--- src/rtl/pwm_pkg.sv ---
// Shared definitions for the pwm-domain blocks: ramp FSM state codes and a
// counter-width helper that stays legal for a modulus of 1.
package pwm_pkg;

    localparam logic [1:0] ST_IDLE = 2'd0;
    localparam logic [1:0] ST_UP   = 2'd1;
    localparam logic [1:0] ST_DOWN = 2'd2;

    // A modulus of 1 still needs a 1-bit counter so the port widths stay non-zero.
    function automatic int cnt_width(input int n);
        return (n > 1) ? $clog2(n) : 1;
    endfunction

endpackage

--- src/rtl/pwm_prescaler.sv ---
// Free-running modulo-PRESCALE divider: clr parks the count at 0, en advances it,
// and tick marks the last count of each interval while enabled.
module pwm_prescaler
    import pwm_pkg::*;
#(
    parameter int PRESCALE = 256
) (
    input  logic clk,
    input  logic rst_n,
    input  logic en,
    input  logic clr,
    output logic tick
);

    localparam int             CW   = cnt_width(PRESCALE);
    localparam logic [CW-1:0]  LAST = CW'(PRESCALE - 1);

    logic [CW-1:0] count_reg;

    always_ff @(posedge clk or negedge rst_n) begin
        if (!rst_n) begin
            count_reg <= '0;
        end else if (clr) begin
            count_reg <= '0;
        end else if (en) begin
            count_reg <= (count_reg == LAST) ? '0 : count_reg + 1'b1;
        end
    end

    // Gated by en so a held or idle counter sitting on LAST (always true for PRESCALE=1) never ticks.
    assign tick = en && (count_reg == LAST);

endmodule

--- src/rtl/pwm_ramp.sv ---
// Slew-rate-limited duty setpoint: accepts a target over valid/ready and walks
// duty toward it by STEP once per prescaler tick, pulsing done on arrival.
module pwm_ramp
    import pwm_pkg::*;
#(
    parameter int WIDTH    = 8,
    parameter int STEP     = 1,
    parameter int PRESCALE = 256
) (
    input  logic             clk,
    input  logic             rst_n,
    input  logic [WIDTH-1:0] tgt,
    input  logic             tgt_valid,
    output logic             tgt_ready,
    input  logic             hold,
    output logic [WIDTH-1:0] duty,
    output logic             busy,
    output logic             done
);

    localparam logic [WIDTH-1:0] STEP_W = WIDTH'(STEP);

    logic [1:0]       state_reg, state_next;
    logic [WIDTH-1:0] target_reg, duty_reg;
    logic             done_reg;
    logic             tick, accept, reach;
    logic [WIDTH-1:0] diff;

    pwm_prescaler #(.PRESCALE(PRESCALE)) u_prescaler (
        .clk   (clk),
        .rst_n (rst_n),
        .en    (busy && !hold),
        .clr   (!busy),
        .tick  (tick)
    );

    assign accept = tgt_valid && (state_reg == ST_IDLE);

    // Subtraction order follows the direction, so the difference never underflows.
    always_comb begin
        diff = '0;
        case (state_reg)
            ST_UP:   diff = target_reg - duty_reg;
            ST_DOWN: diff = duty_reg - target_reg;
            default: diff = '0;
        endcase
    end

    assign reach = (diff <= STEP_W);

    always_ff @(posedge clk or negedge rst_n) begin
        if (!rst_n) state_reg <= ST_IDLE;
        else        state_reg <= state_next;
    end

    always_comb begin
        state_next = state_reg;
        case (state_reg)
            ST_IDLE: begin
                if (accept) begin
                    if (tgt > duty_reg)      state_next = ST_UP;
                    else if (tgt < duty_reg) state_next = ST_DOWN;
                end
            end
            ST_UP, ST_DOWN: begin
                if (tick && reach) state_next = ST_IDLE;
            end
            default: state_next = ST_IDLE;
        endcase
    end

    always_comb begin
        busy      = (state_reg != ST_IDLE);
        tgt_ready = (state_reg == ST_IDLE);
    end

    // Landing exactly on the target when within one step is what keeps duty from wrapping.
    always_ff @(posedge clk or negedge rst_n) begin
        if (!rst_n) begin
            target_reg <= '0;
            duty_reg   <= '0;
            done_reg   <= 1'b0;
        end else begin
            if (accept) target_reg <= tgt;
            if (tick) begin
                if (reach)                  duty_reg <= target_reg;
                else if (state_reg == ST_UP) duty_reg <= duty_reg + STEP_W;
                else                        duty_reg <= duty_reg - STEP_W;
            end
            done_reg <= (accept && (tgt == duty_reg)) || (tick && reach);
        end
    end

    assign duty = duty_reg;
    assign done = done_reg;

endmodule

--- config.mk ---
export PLATFORM = asap7
export DESIGN_NAME = pwm_ramp
export DESIGN_NICKNAME = d
export VERILOG_FILES = /design/src/rtl/pwm_pkg.sv /design/src/rtl/pwm_prescaler.sv /design/src/rtl/pwm_ramp.sv
export SDC_FILE = /design/constraint.sdc
export NUM_CORES = 1
export LEC_CHECK = 0
export BUFFER_PORTS_ARGS = -buffer_cell BUFx2_ASAP7_75t_R
export CAP_MARGIN = 40
export CORE_UTILIZATION = 40
export CORNER = BC
export DETAILED_ROUTE_END_ITERATION = 12
export HOLD_SLACK_MARGIN = 6.0
export PLACE_DENSITY_LB_ADDON = 0.08
export SLEW_MARGIN = 15
export SYNTH_ARGS = -nofsm -noshare
export SYNTH_HDL_FRONTEND = slang
export SYNTH_SLANG_ARGS = --single-unit
--- constraint.sdc ---
# times in ps, capacitances in fF
create_clock -name clk -period 540 [get_ports clk]
set_input_delay 108 -clock clk [delete_from_list [all_inputs] [get_ports clk]]
set_output_delay 108 -clock clk [all_outputs]
set_load 2 [all_outputs]
Yosys cells after proc, flatten, opt, wreduce, memory -nomap -nowiden. Cells that the tools add are included.

Register bits: 27. Word-level logic and storage cells: 43.

$add $sub $neg: 5. Magnitude comparators: 3. Equality and inequality tests: 8. Mux-type cells: 11. Reduce and logical (&&, ||, !) cells: 11.

Operator list (count): $mux W8 (5); $add A8 B1 Y8 const B (2); $pmux W8 S2 (1); $sub A8 B8 Y8 (2); $eq A8 B8 Y1 (1); $eq A8 B8 Y1 const B (1); $gt A8 B8 Y1 (1); $le A8 B1 Y1 const B (1); $lt A8 B8 Y1 (1); $mux W2 (4); $sub A8 B1 Y8 const B (1); $logic_and A1 B1 Y1 (5); $ne A2 B1 Y1 const B (2); $pmux W2 S2 (1); $ne A3 B1 Y1 const B (1); $reduce_and A3 Y1 (1); $eq A2 B1 Y1 const B (1); $eq A2 B2 Y1 const B (1); $logic_not A2 Y1 (1); $ne A2 B2 Y1 const B (1); $reduce_bool A2 Y1 (1); $reduce_or A2 Y1 (1); $logic_not A1 Y1 (1); $logic_or A1 B1 Y1 (1).

Depth between registers and ports, before layout. Gate-level depths: netlist (run 1).

Word-level depth: 6. Mapped depth: 15. Depth with buffers taken out: 15.

Modules after synthesis. A second synthesis (run 1) with hierarchy kept.

Cells, all modules: 290. Area total of the unflattened synthesis: 39.483 sq um.

Modules (own cells, without submodules): pwm_ramp (times used 1, cells each 236, area each 32.061 sq um, sequential area each 7.203 sq um); pwm_prescaler (times used 1, cells each 54, area each 7.421 sq um, sequential area each 3.033 sq um).

Worst setup path before layout (run 1). OpenSTA, ideal clock, no wires.

Path kind: reg-to-reg. Start: register state_reg[0]. End: register duty_reg[7], in the netlist duty[7]. Setup time: 8.5 ps. Data arrival time: 347.1 ps. Required time: 531.5 ps. Slack: 184.3 ps. Cell stages (with the launch flop): 16. Path buffers: 0. Cells stage by stage: DFFASRHQNx1 -> INVx1 -> NAND2x1 -> INVx1 -> FAx1 -> INVx1 -> FAx1 -> INVx1 -> FAx1 -> FAx1 -> OR4x1 -> OA21x2 -> OR3x1 -> INVx1 -> OA211x2 -> AOI221x1.

Word-level cells in the longest chain between the ends: 4. Elaborated cells between the ends (all ways): 9. Those cells by class: order compare: 1; eq/ne: 2; mux: 3; reduce/logical: 3.

RTL lines: start: declaration (RTL line pwm_ramp.sv:23) `logic [1:0] state_reg, state_next;`; start signal: assignment (RTL line pwm_ramp.sv:53) `else state_reg <= state_next;`; $eq A2 B2 Y1 / $eq A2 B1 Y1 (equally long branches) (RTL line pwm_ramp.sv:42, pwm_ramp.sv:87); $pmux W8 S2 (RTL line pwm_ramp.sv:42) `case (state_reg)`; $le A8 B1 Y1 (RTL line pwm_ramp.sv:49) `assign reach = (diff <= STEP_W);`; $mux W8 (RTL line pwm_ramp.sv:86) `if (reach) duty_reg <= target_reg;`; end signal: assignment (RTL line pwm_ramp.sv:86); end signal: assignment (RTL line pwm_ramp.sv:87) `else if (state_reg == ST_UP) duty_reg <= duty_reg + STEP_W;`; end signal: assignment (RTL line pwm_ramp.sv:88) `else duty_reg <= duty_reg - STEP_W;`; end: declaration (RTL line pwm_ramp.sv:24) `logic [WIDTH-1:0] target_reg, duty_reg;`.

Several ways; a longest one is shown, not always the timed one. A chain may end at the register's enable or synchronous reset.

Final worst setup path (run 1). Same ends and word-level chain as after synthesis.

==> summary.md, run 1 <==
| Metric | Value |
|---|---|
| Io pins | 23 |
| Warnings, synthesis | 1 |
| Number of setup buffers added after CTS | 0 |
| Min cycle time layout | 385 ps |
| Min-delay worst type | flop to flop |
| Fmax | 2600 MHz |
| Mean post-synth cell area | 0.136 sq um |
| Drt total wl | 740 um |
| Area after DPL | 40.2 sq um |
| Slew Viols, Final | 0 |
| Most frequent cells in the layout | INVx1, DFFASRHQNx1, TIEHIx1 |
| Synthesis-to-finish area growth | 10.4% |
| Die Height | 11.6 um |
| Most used DFF post-synth | DFFASRHQNx1 |
| Layout Nets | 328 |
| Worst slew pin tran | 127 ps |
| Final Hold Vio Count | 0 |
| Row count | 35 |
| WL per Instance | 1.95 um |
| Port-buffer cells | 22 |
| Worst-path clk slew | 39 ps |
| CP max stage cell | DFFASRHQNx1 |
| Share of layout cells above drive strength 1 | 0.388 |
| ANT nets after route | 0 |
| CP required | 567 ps |
| TritonCTS Buffers | 3 |
| Grt ovf | 0 |
| FF+latch area | 10.2 sq um |
| WS Path Type | flop to flop |
| MaxCap Viol Count | 0 |
| CTS tree | done |
| Skew-Pair Late Insertion Delay | 41 ps |
| Diodes inserted | 0 |
| Unrepaired setup endpoints after global routing | false |
| Longest Clk Path Bufs | 2 |
| Vias in the first global route | 2318 |
| H-Tree Depth | 1 |
| Initial DRC count | 96 |
| Synth cell types | 43 |
| Core Box Area | 89.8 sq um |
| Cells after synthesis | 271 |
| CP endpoint kind | flop |
| Final Cell Area | 40.5 sq um |
| Multi-input logic area | 23.7 sq um |
| Die area | 134 sq um |
| Post-cts gate resize count | 0 |
| GP Congestion | 0.556 |
| #FFs+latches synth | 27 |
| VDD IR-drop max | 2.26 mV |
| Max incr delay on CP | 57 ps |
| Outcome | finished clean |
| Crit path cell chain | INVx1 -> NAND2x1 -> INVx1 -> FAx1 -> INVx1 -> FAx1 -> INVx1 -> FAx1 -> FAx1 -> OR4x1 -> OA21x2 -> AND2x2 -> OA211x2 -> AOI221x1 |
| Die width | 11.6 um |
| P_leak | 22.8 nW |
| Relative slew slack | 0.602 |
| Largest net degree at the start of global routing | 28 |
| Final Cycle Share | 0.713 |
| Sequential share of the synthesized area | 0.279 |
| Worst-path fanout max | 6 |
| Critical Path AT | 412 ps |
| 1st-pass router iterations | 3 |
| Startpoint Class | flop |
| Setup Viol. Count Final | 0 |
| Synth Cell Area | 36.7 sq um |
| Global-route usage over all layers | 0.0674 |
| DRC viols | 0 |
| Routed vias | 2530 |
| Commonest non-fill, non-tap cell in the layout | INVx1 |
| Clk sinks | 27 |
| Setup TNS | 0 ps |
| Starting Density | 0.409 |
| First-pass GRT wire length | 1170 um |
| Clock skew | 3.89 ps |
| Root buffer selected by CTS | BUFx2 |
| Fillers | 483 |
| Post-CTS Hold Fix Bufs | 0 |
| Dpl hpwl | 556 um |
| P per Cell Area | 10700 mW/mm^2 |
| Asr flop ratio synth | 1.00 |
| Vias/cell | 6.68 |
-- cell type report --
| class | instances | area share |
|---|---|---|
| tie cells | 27 | 0.0291 |
| clock inverters | 1 | 0.00216 |
| inverters | 31 | 0.0363 |
| multi-input cells | 198 | 0.585 |
| flip-flops and latches | 27 | 0.253 |
| well taps | 70 | 0.0504 |
| clock buffers | 3 | 0.00540 |
| repair buffers | 22 | 0.0396 |
-- worst paths after layout --
path	from	endpoint	slack [ps]	depth (start not counted)
max reg2reg	state_reg[0]$_DFFE_PN0P_	duty[7]$_DFFE_PN0P_	155	14
min	u_prescaler.count_reg[3]$_DFFE_PN0P_	u_prescaler.count_reg[3]$_DFFE_PN0P_	49	2
min reg2reg	u_prescaler.count_reg[3]$_DFFE_PN0P_	u_prescaler.count_reg[3]$_DFFE_PN0P_	49	2
max	state_reg[0]$_DFFE_PN0P_	duty[7]$_DFFE_PN0P_	155	14
max in group asynchronous	rst_n	target_reg[4]$_DFFE_PN0P_	441	1
min in group asynchronous	rst_n	target_reg[6]$_DFFE_PN0P_	74	1
-- stage by stage --
step / instances / utilization / power (W) / hold WS (ps) / setup WS [ps]
3_5_place_dp: 375 / 0.448 / 0.000402 / 48.2 / 163
4_1_cts: 379 / 0.451 / 0.000437 / 49.5 / 157
5_1_grt: 379 / 0.451 / 0.000451 / 51.3 / 138
3_3_place_gp: 375 / 0.448 / 0.000402 / 47.9 / 170
6_report: 379 / 0.451 / 0.000435 / 49.2 / 155
2_1_floorplan: 297 / - / 0.000373 / 46.8 / 184
-- metal layers --
metal  up-vias  part of all wire  routed length [um]  GRT usage
M3          81              0.49                 362      0.134
M7           -                 0                   0          0
M1         964                 -                   -          -
M6           0                 0                   0          0
M4          18             0.045                  33     0.0125
M5           0             0.022                  16     0.0132
M2        1467              0.44                 328      0.168
-- cell families after synthesis --
family | share of synthesized area
AO/OA/AOI/OAI | 0.233
XOR/XNOR | 0.119
buffers and inverters | 0.0750
AND/OR/NAND/NOR | 0.221
flip-flops | 0.279
other | 0.00119
adder cells (fa/ha/maj) | 0.0726
-- power by group --
part	internal, W	total (W)	switching (W)
registers	0.0000871	0.000122	0.0000350
logic	0.000147	0.000277	0.000130
clock network	0.00000910	0.0000355	0.0000264
total	0.000243	0.000435	0.000191
-- critical path, delay by kind of cell, from the launching register on --
kind / cells / cell delay [ps]
AO/OA/AOI/OAI: 3 / 47
adder cells (fa/ha/maj): 4 / 117
buffers and inverters: 4 / 80
flip-flops: 1 / 57
AND/OR/NAND/NOR: 3 / 69
-- cell usage after synthesis (7+ instances only) --
cell type | count | area [sq um]
NOR2x1 | 10 | 0.875
BUFx2 | 8 | 0.583
AO21x1 | 18 | 1.57
OR3x1 | 15 | 1.31
XNOR2x2 | 12 | 1.92
INVx1 | 28 | 1.22
NAND2x1 | 23 | 2.01
OA211x2 | 13 | 1.52
AND2x2 | 20 | 1.75
OR4x1 | 7 | 0.714
DFFASRHQNx1 | 27 | 10.2
XOR2x2 | 12 | 1.92
MAJx2 | 11 | 1.44
No activity file was read; power rests on OpenSTA's default activity.
==> inputs of run 2 (changes only) <==
- clock period: 540 -> 310 ps (I/O delays scaled with it)
==> run 2 against run 1 <==
Compared with the run above:
- utilization up 3.2 points
- via count up 9.8%
- wire length up 8.4%
- sequential share of layout area down 1.7 points
- die area unchanged
- sequential power up 58%
- maximum frequency up 26%
- global-route usage up 0.44 points
- final area up 7.2%
- critical endpoint is now duty[4]$_DFFE_PN0P_
- largest power group unchanged
==> summary.md, run 2 (synthesis gave the netlist of run 1 again) <==
| Metric | Value |
|---|---|
| Routed vias | 2777 (+9.8%) |
| Sequential Power Share | 0.236 (-0.045) |
| Outcome | finished clean |
| Crit path cell chain | INVx1 -> AND2x2 -> FAx1 -> INVx1 -> MAJx2 -> MAJx2 -> XNOR2x1 -> OR5x1 -> OR4x2 -> BUFx6f -> AO21x1 -> OA211x2 |
| Die area | 134 sq um (unchanged) |
| Global-route usage over all layers | 0.0718 (+0.00442) |
| R2R cell count | 12 (-2) |
| Startpoint Class | flop |
| Logic pwr share | 0.686 (+0.049) |
| CTS tree | done |
| Post-CTS Hold Fix Bufs | 0 (unchanged) |
| Port-buffer cells | 22 (unchanged) |
| Area after DPL | 42.1 sq um (+4.6%) |
| Final Cell Area | 43.4 sq um (+7.2%) |
| Skew-Pair Late Insertion Delay | 41 ps (about the same) |
| DRC viols | 0 (unchanged) |
| P per Cell Area | 18800 mW/mm^2 (+76%) |
| Slew Viols, Final | 0 (unchanged) |
| Largest net degree at the start of global routing | 28 (unchanged) |
| Synthesis-to-finish area growth | 18.3% |
| CP Depth | 12 (-2) |
| Vias/cell | 6.79 (+1.7%) |
| Starting Density | 0.409 (unchanged) |
| Layout Nets | 358 (+9.1%) |
| Final core occ | 0.484 (+0.0325) |
| Dpl hpwl | 592 um (+6.5%) |
| P_leak | 26.2 nW (+15%) |
| ANT nets after route | 0 (unchanged) |
| Sw Ratio | 0.429 (-0.0115) |
| Min-delay worst type | input pin to asynchronous set/reset pin |
| CP top delay family | simple AND/OR/NAND/NOR gates |
| First-pass GRT wire length | 1240 um (+6.0%) |
| Min cycle time layout | 306 ps (-78.9 ps) |
| Initial DRC count | 84 (-13%) |
| Root buffer selected by CTS | BUFx2 |
| Clk sinks | 27 (unchanged) |
| Diodes inserted | 0 (unchanged) |
| Share of layout cells above drive strength 1 | 0.451 (+0.0630) |
| Core Box Area | 89.8 sq um (unchanged) |
| Max incr delay on CP | 49 ps (-8 ps) |
| Final Hold Vio Count | 0 (unchanged) |
| Grt ovf | 0 (unchanged) |
| Die width | 11.6 um (unchanged) |
| Row count | 35 (unchanged) |
| Worst-path clk slew | 40 ps (+2 ps) |
| Worst-path fanout max | 6 (unchanged) |
| WS Path Type | flop to flop |
| Placed insts | 395 (+5.3%) |
| H-Tree Depth | 1 (unchanged) |
| Vias in the first global route | 2396 (+3.4%) |
| CP required | 349 ps (-218 ps) |
| WL per Instance | 1.96 um (+0.43%) |
| Total power draw | 0.000818 W (+88%) |
| TritonCTS Buffers | 3 (unchanged) |
| Most frequent cells in the layout | DFFASRHQNx1, TIEHIx1, INVx1, BUFx3, BUFx2 |
| GP Congestion | 0.580 (+4.4%) |
| Fin Hold WS | 30.3 ps (-18.9 ps) |
| Fmax | 3270 MHz (+26%) |
| Setup Viol. Count Final | 0 (unchanged) |
| CP endpoint kind | flop |
| Relative slew slack | 0.591 (-0.0111) |
| Die Height | 11.6 um (unchanged) |
| Clock power frac | 0.078 (-0.004) |
| Pint | 0.000467 W (+92%) |
| Longest Clk Path Bufs | 2 (unchanged) |
| Buf/Inv on CP | 3 (-1) |
| MaxCap Viol Count | 0 (unchanged) |
| Post-Layout Cell Count | 409 (+7.9%) |
| 1st-pass router iterations | 2 (-1) |
| Final Cycle Share | 0.987 (+0.274) |
| Clock skew | 4.70 ps (+0.809 ps) |
| Worst slew pin tran | 131 ps (+3.56 ps) |
| Drt total wl | 802 um (+8.4%) |
| VDD IR-drop max | 4.38 mV (+94%) |
| Critical Path AT | 345 ps (-67 ps) |
| Io pins | 23 (unchanged) |
| Fillers | 507 (+5.0%) |
| CP max stage cell | DFFASRHQNx1 |
| Sw power | 0.000351 W (+83%) |
[run 2: changes by cell type in the layout (fill, tap and decap cells not counted)]
cell,change
BUFx3,+26
OR4x1,-1
INVx3,+1
INVx2,+1
NAND2x2,+1
OR4x2,+1
INVx1,-2
BUFx6f,+3
[run 2: worst reg2reg max path, stage by stage, from the launching register on]
cell and delay [ps]:
DFFASRHQNx1 49, INVx1 10, AND2x2 17, FAx1 20
INVx1 11, MAJx2 23, MAJx2 22, XNOR2x1 15
OR5x1 35, OR4x2 43, BUFx6f 20, AO21x1 15
OA211x2 25
[run 2: cell type report]
type	instances	area, sq um	share of cell area
clock buffer	3	0.219	0.00503
multi-input combinational	199	23.9	0.549
tap	70	2.04	0.0470
tie	27	1.18	0.0272
clock inverter	1	0.0875	0.00201
inverter	31	1.52	0.0349
sequential	27	10.2	0.236
timing repair buffer	51	4.32	0.0993
[run 2: worst paths after layout]
| kind | start | slack [ps] | endpoint |
|---|---|---|---|
| max in group asynchronous | rst_n | 258 | target_reg[2]$_DFFE_PN0P_ |
| worst max register to register | target_reg[0]$_DFFE_PN0P_ | 4 | duty[4]$_DFFE_PN0P_ |
| worst min-delay path | rst_n | 30 | target_reg[6]$_DFFE_PN0P_ |
| min in group clk | tgt[0] | 32 | target_reg[0]$_DFFE_PN0P_ |
| worst max-delay path | target_reg[0]$_DFFE_PN0P_ | 4 | duty[4]$_DFFE_PN0P_ |
| worst min register to register | u_prescaler.count_reg[2]$_DFFE_PN0P_ | 50 | u_prescaler.count_reg[2]$_DFFE_PN0P_ |
[run 2: per-stage QoR]
step           setup slack, ps  TNS [ps]
4_1_cts                   2.78         0
6_report                  3.90         0
5_1_grt                  -1.02     -2.79
3_3_place_gp              1.18         0
2_1_floorplan            -5.92     -5.92
3_5_place_dp              1.92         0
[run 2: per-layer routing]
layer,up-vias,track usage,wire length (um),share of wire
M1,1027,-,-,-
M2,1587,0.183,341,0.43
M3,146,0.140,391,0.49
M4,17,0.0128,53,0.066
M5,0,0.0135,15,0.019
M6,0,0,0,0
M7,-,0,0,0
[run 2: power groups by stage]
| stage | sequential (W) | combinational, W | clock (W) |
|---|---|---|---|
| 2_1_floorplan | 0.000199 | 0.000452 | 0 |
| 3_3_place_gp | 0.000198 | 0.000524 | 0 |
| 3_5_place_dp | 0.000197 | 0.000525 | 0 |
| 4_1_cts | 0.000194 | 0.000528 | 0.0000639 |
| 5_1_grt | 0.000196 | 0.000584 | 0.0000670 |
| 6_report | 0.000193 | 0.000561 | 0.0000636 |
[run 2: timing repair]
item / 4_1_cts / 5_1_grt
setup endpoints to repair: 4 / 9
setup buffers: 1 / 8
cloned: 0 / 1
resized for setup: 1 / 1
endpoints found under the hold margin: 0 / 0
pin swaps: 1 / 5
==> inputs of run 3 (changes only) <==
- CORE_UTILIZATION: 40 -> 35
- clock period: 310 -> 375 ps (I/O delays scaled with it)
==> run 3 against run 2 <==
Compared with the run above:
- setup slack gained 22 ps
- clock skew grew 0.52 ps
- maximum frequency shrank 12%
- register-to-register slack gained 22 ps
- wire length shrank 2.6%
- total power shrank 23%
- utilization shrank 7.8 points
- largest power group unchanged
==> summary.md, run 3 (synthesis gave the netlist of run 1 again) <==
| Metric | Value |
|---|---|
| Outcome | finished clean |
| WL per Instance | 2.00 um (+1.9%) |
| Vias in the first global route | 2370 (-1.1%) |
| WS Path Type | flop to flop |
| Worst-path fanout max | 10 (+4) |
| P per Cell Area | 15200 mW/mm^2 (-19%) |
| Initial DRC count | 45 (-46%) |
| Global-route usage over all layers | 0.0654 (-0.00646) |
| Diodes inserted | 0 (unchanged) |
| H-Tree Depth | 1 (unchanged) |
| Slew Viols, Final | 0 (unchanged) |
| Core Box Area | 102 sq um (+14%) |
| Die width | 12.2 um (+5.7%) |
| Starting Density | 0.360 (-0.0487) |
| Unrepaired setup endpoints after global routing | false |
| Setup TNS | 0 ps (unchanged) |
| Die Height | 12.2 um (+5.7%) |
| VDD IR-drop max | 3.96 mV (-9.6%) |
| Share of layout cells above drive strength 1 | 0.404 (-0.0475) |
| Synthesis-to-finish area growth | 12.6% |
| Post-Layout Cell Count | 391 (-4.4%) |
| P_leak | 23.6 nW (-10%) |
| Final Cycle Share | 0.931 (-0.0565) |
| Root buffer selected by CTS | BUFx2 |
| First-pass GRT wire length | 1240 um (-0.24%) |
| CTS tree | done |
| Longest Clk Path Bufs | 2 (unchanged) |
| Relative slew slack | 0.605 (+0.0146) |
| Min cycle time layout | 349 ps (+43.0 ps) |
| Critical Path AT | 377 ps (+32 ps) |
| Vias/cell | 6.42 (-5.4%) |
| Routed vias | 2512 (-9.5%) |
| Min-delay worst type | input pin to asynchronous set/reset pin |
| ANT nets after route | 0 (unchanged) |
| Worst-path clk slew | 38 ps (-2 ps) |
| Row count | 37 (+5.7%) |
| Clock skew | 5.22 ps (+0.517 ps) |
| FF+latch area | 10.2 sq um (unchanged) |
| Drt total wl | 781 um (-2.6%) |
| Commonest non-fill, non-tap cell in the layout | INVx1 |
| TritonCTS Buffers | 3 (unchanged) |
| Port-buffer cells | 22 (unchanged) |
| Post-cts gate resize count | 0 (-1) |
| Final core occ | 0.406 (-0.0782) |
| Layout Nets | 336 (-6.1%) |
| GP Congestion | 0.567 (-2.3%) |
| Die area | 150 sq um (+12%) |
| Final Hold Vio Count | 0 (unchanged) |
| CP endpoint kind | flop |
| Fillers | 549 (+8.3%) |
| Post-CTS Hold Fix Bufs | 0 (unchanged) |
| 1st-pass router iterations | 4 (+2) |
| Setup Viol. Count Final | 0 (unchanged) |
| DRC viols | 0 (unchanged) |
| CP required | 403 ps (+54 ps) |
| MaxCap Viol Count | 0 (unchanged) |
| Fmax | 2860 MHz (-12%) |
| Io pins | 23 (unchanged) |
| Placed insts | 387 (-2.0%) |
| Dpl hpwl | 598 um (+1.1%) |
| Most frequent cells in the layout | INVx1, DFFASRHQNx1, TIEHIx1 |
| Grt ovf | 0 (unchanged) |
| Clk sinks | 27 (unchanged) |
| Startpoint Class | flop |
| Largest net degree at the start of global routing | 28 (unchanged) |
| Multi-input logic area | 23.7 sq um (-0.67%) |
| Skew-Pair Late Insertion Delay | 41 ps (about the same) |
| Worst slew pin tran | 126 ps (-4.67 ps) |
| Number of setup buffers added after CTS | 0 (-1) |
[run 3: layout make-up]
| type | count | share of cell area |
|---|---|---|
| multi-input cells | 198 | 0.573 |
| flip-flops and latches | 27 | 0.248 |
| repair buffers | 30 | 0.0557 |
| well taps | 74 | 0.0522 |
| inverters | 31 | 0.0356 |
| tie cells | 27 | 0.0286 |
| clock buffers | 3 | 0.00529 |
| clock inverters | 1 | 0.00212 |
[run 3: final timing paths]
| kind | to | startpoint | slack [ps] | cells past startpoint |
|---|---|---|---|---|
| worst min register to register | u_prescaler.count_reg[3]$_DFFE_PN0P_ | u_prescaler.count_reg[3]$_DFFE_PN0P_ | 50 | 2 |
| worst max-delay path | duty[4]$_DFFE_PN0P_ | duty[0]$_DFFE_PN0P_ | 26 | 10 |
| worst max register to register | duty[4]$_DFFE_PN0P_ | duty[0]$_DFFE_PN0P_ | 26 | 10 |
| max in group asynchronous | duty[2]$_DFFE_PN0P_ | rst_n | 309 | 1 |
| min in group clk | target_reg[6]$_DFFE_PN0P_ | tgt[6] | 47 | 2 |
| worst min-delay path | duty[6]$_DFFE_PN0P_ | rst_n | 43 | 1 |
[run 3: critical path: stages (launching register included)]
cell and delay (ps):
DFFASRHQNx1 69, AND2x2 28, FAx1 21, INVx1 11, MAJx2 23, MAJx2 21
XNOR2x1 15, OR5x1 34, OR4x1 51, NAND2x2 33, OA211x2 27
[run 3: stage by stage]
| step | hold slack, ps | worst slack, ps | total power [W] | cell area (sq um) |
|---|---|---|---|---|
| after floorplan | 46.8 | 19.3 | 0.000537 | 37.9 |
| after global placement | 47.7 | 33.1 | 0.000585 | 41.0 |
| after detailed placement | 48.3 | 34.3 | 0.000585 | 41.0 |
| after CTS | 43.4 | 28.6 | 0.000635 | 41.3 |
| after global routing | 43.0 | 15.5 | 0.000658 | 41.3 |
| final | 42.9 | 25.9 | 0.000630 | 41.3 |
[run 3: power by group]
group           total, W  switching [W]  internal, W
combinational   0.000409       0.000193     0.000216
clock          0.0000500      0.0000370    0.0000130
sequential      0.000171      0.0000459     0.000125
[run 3: per-layer routing]
metal / GRT usage / up-vias / routed length (um)
M3: 0.135 / 82 / 385
M4: 0.0120 / 16 / 32
M5: 0.0102 / 0 / 10
M1: - / 982 / -
M6: 0 / 0 / 0
M7: 0 / - / 0
M2: 0.159 / 1432 / 353
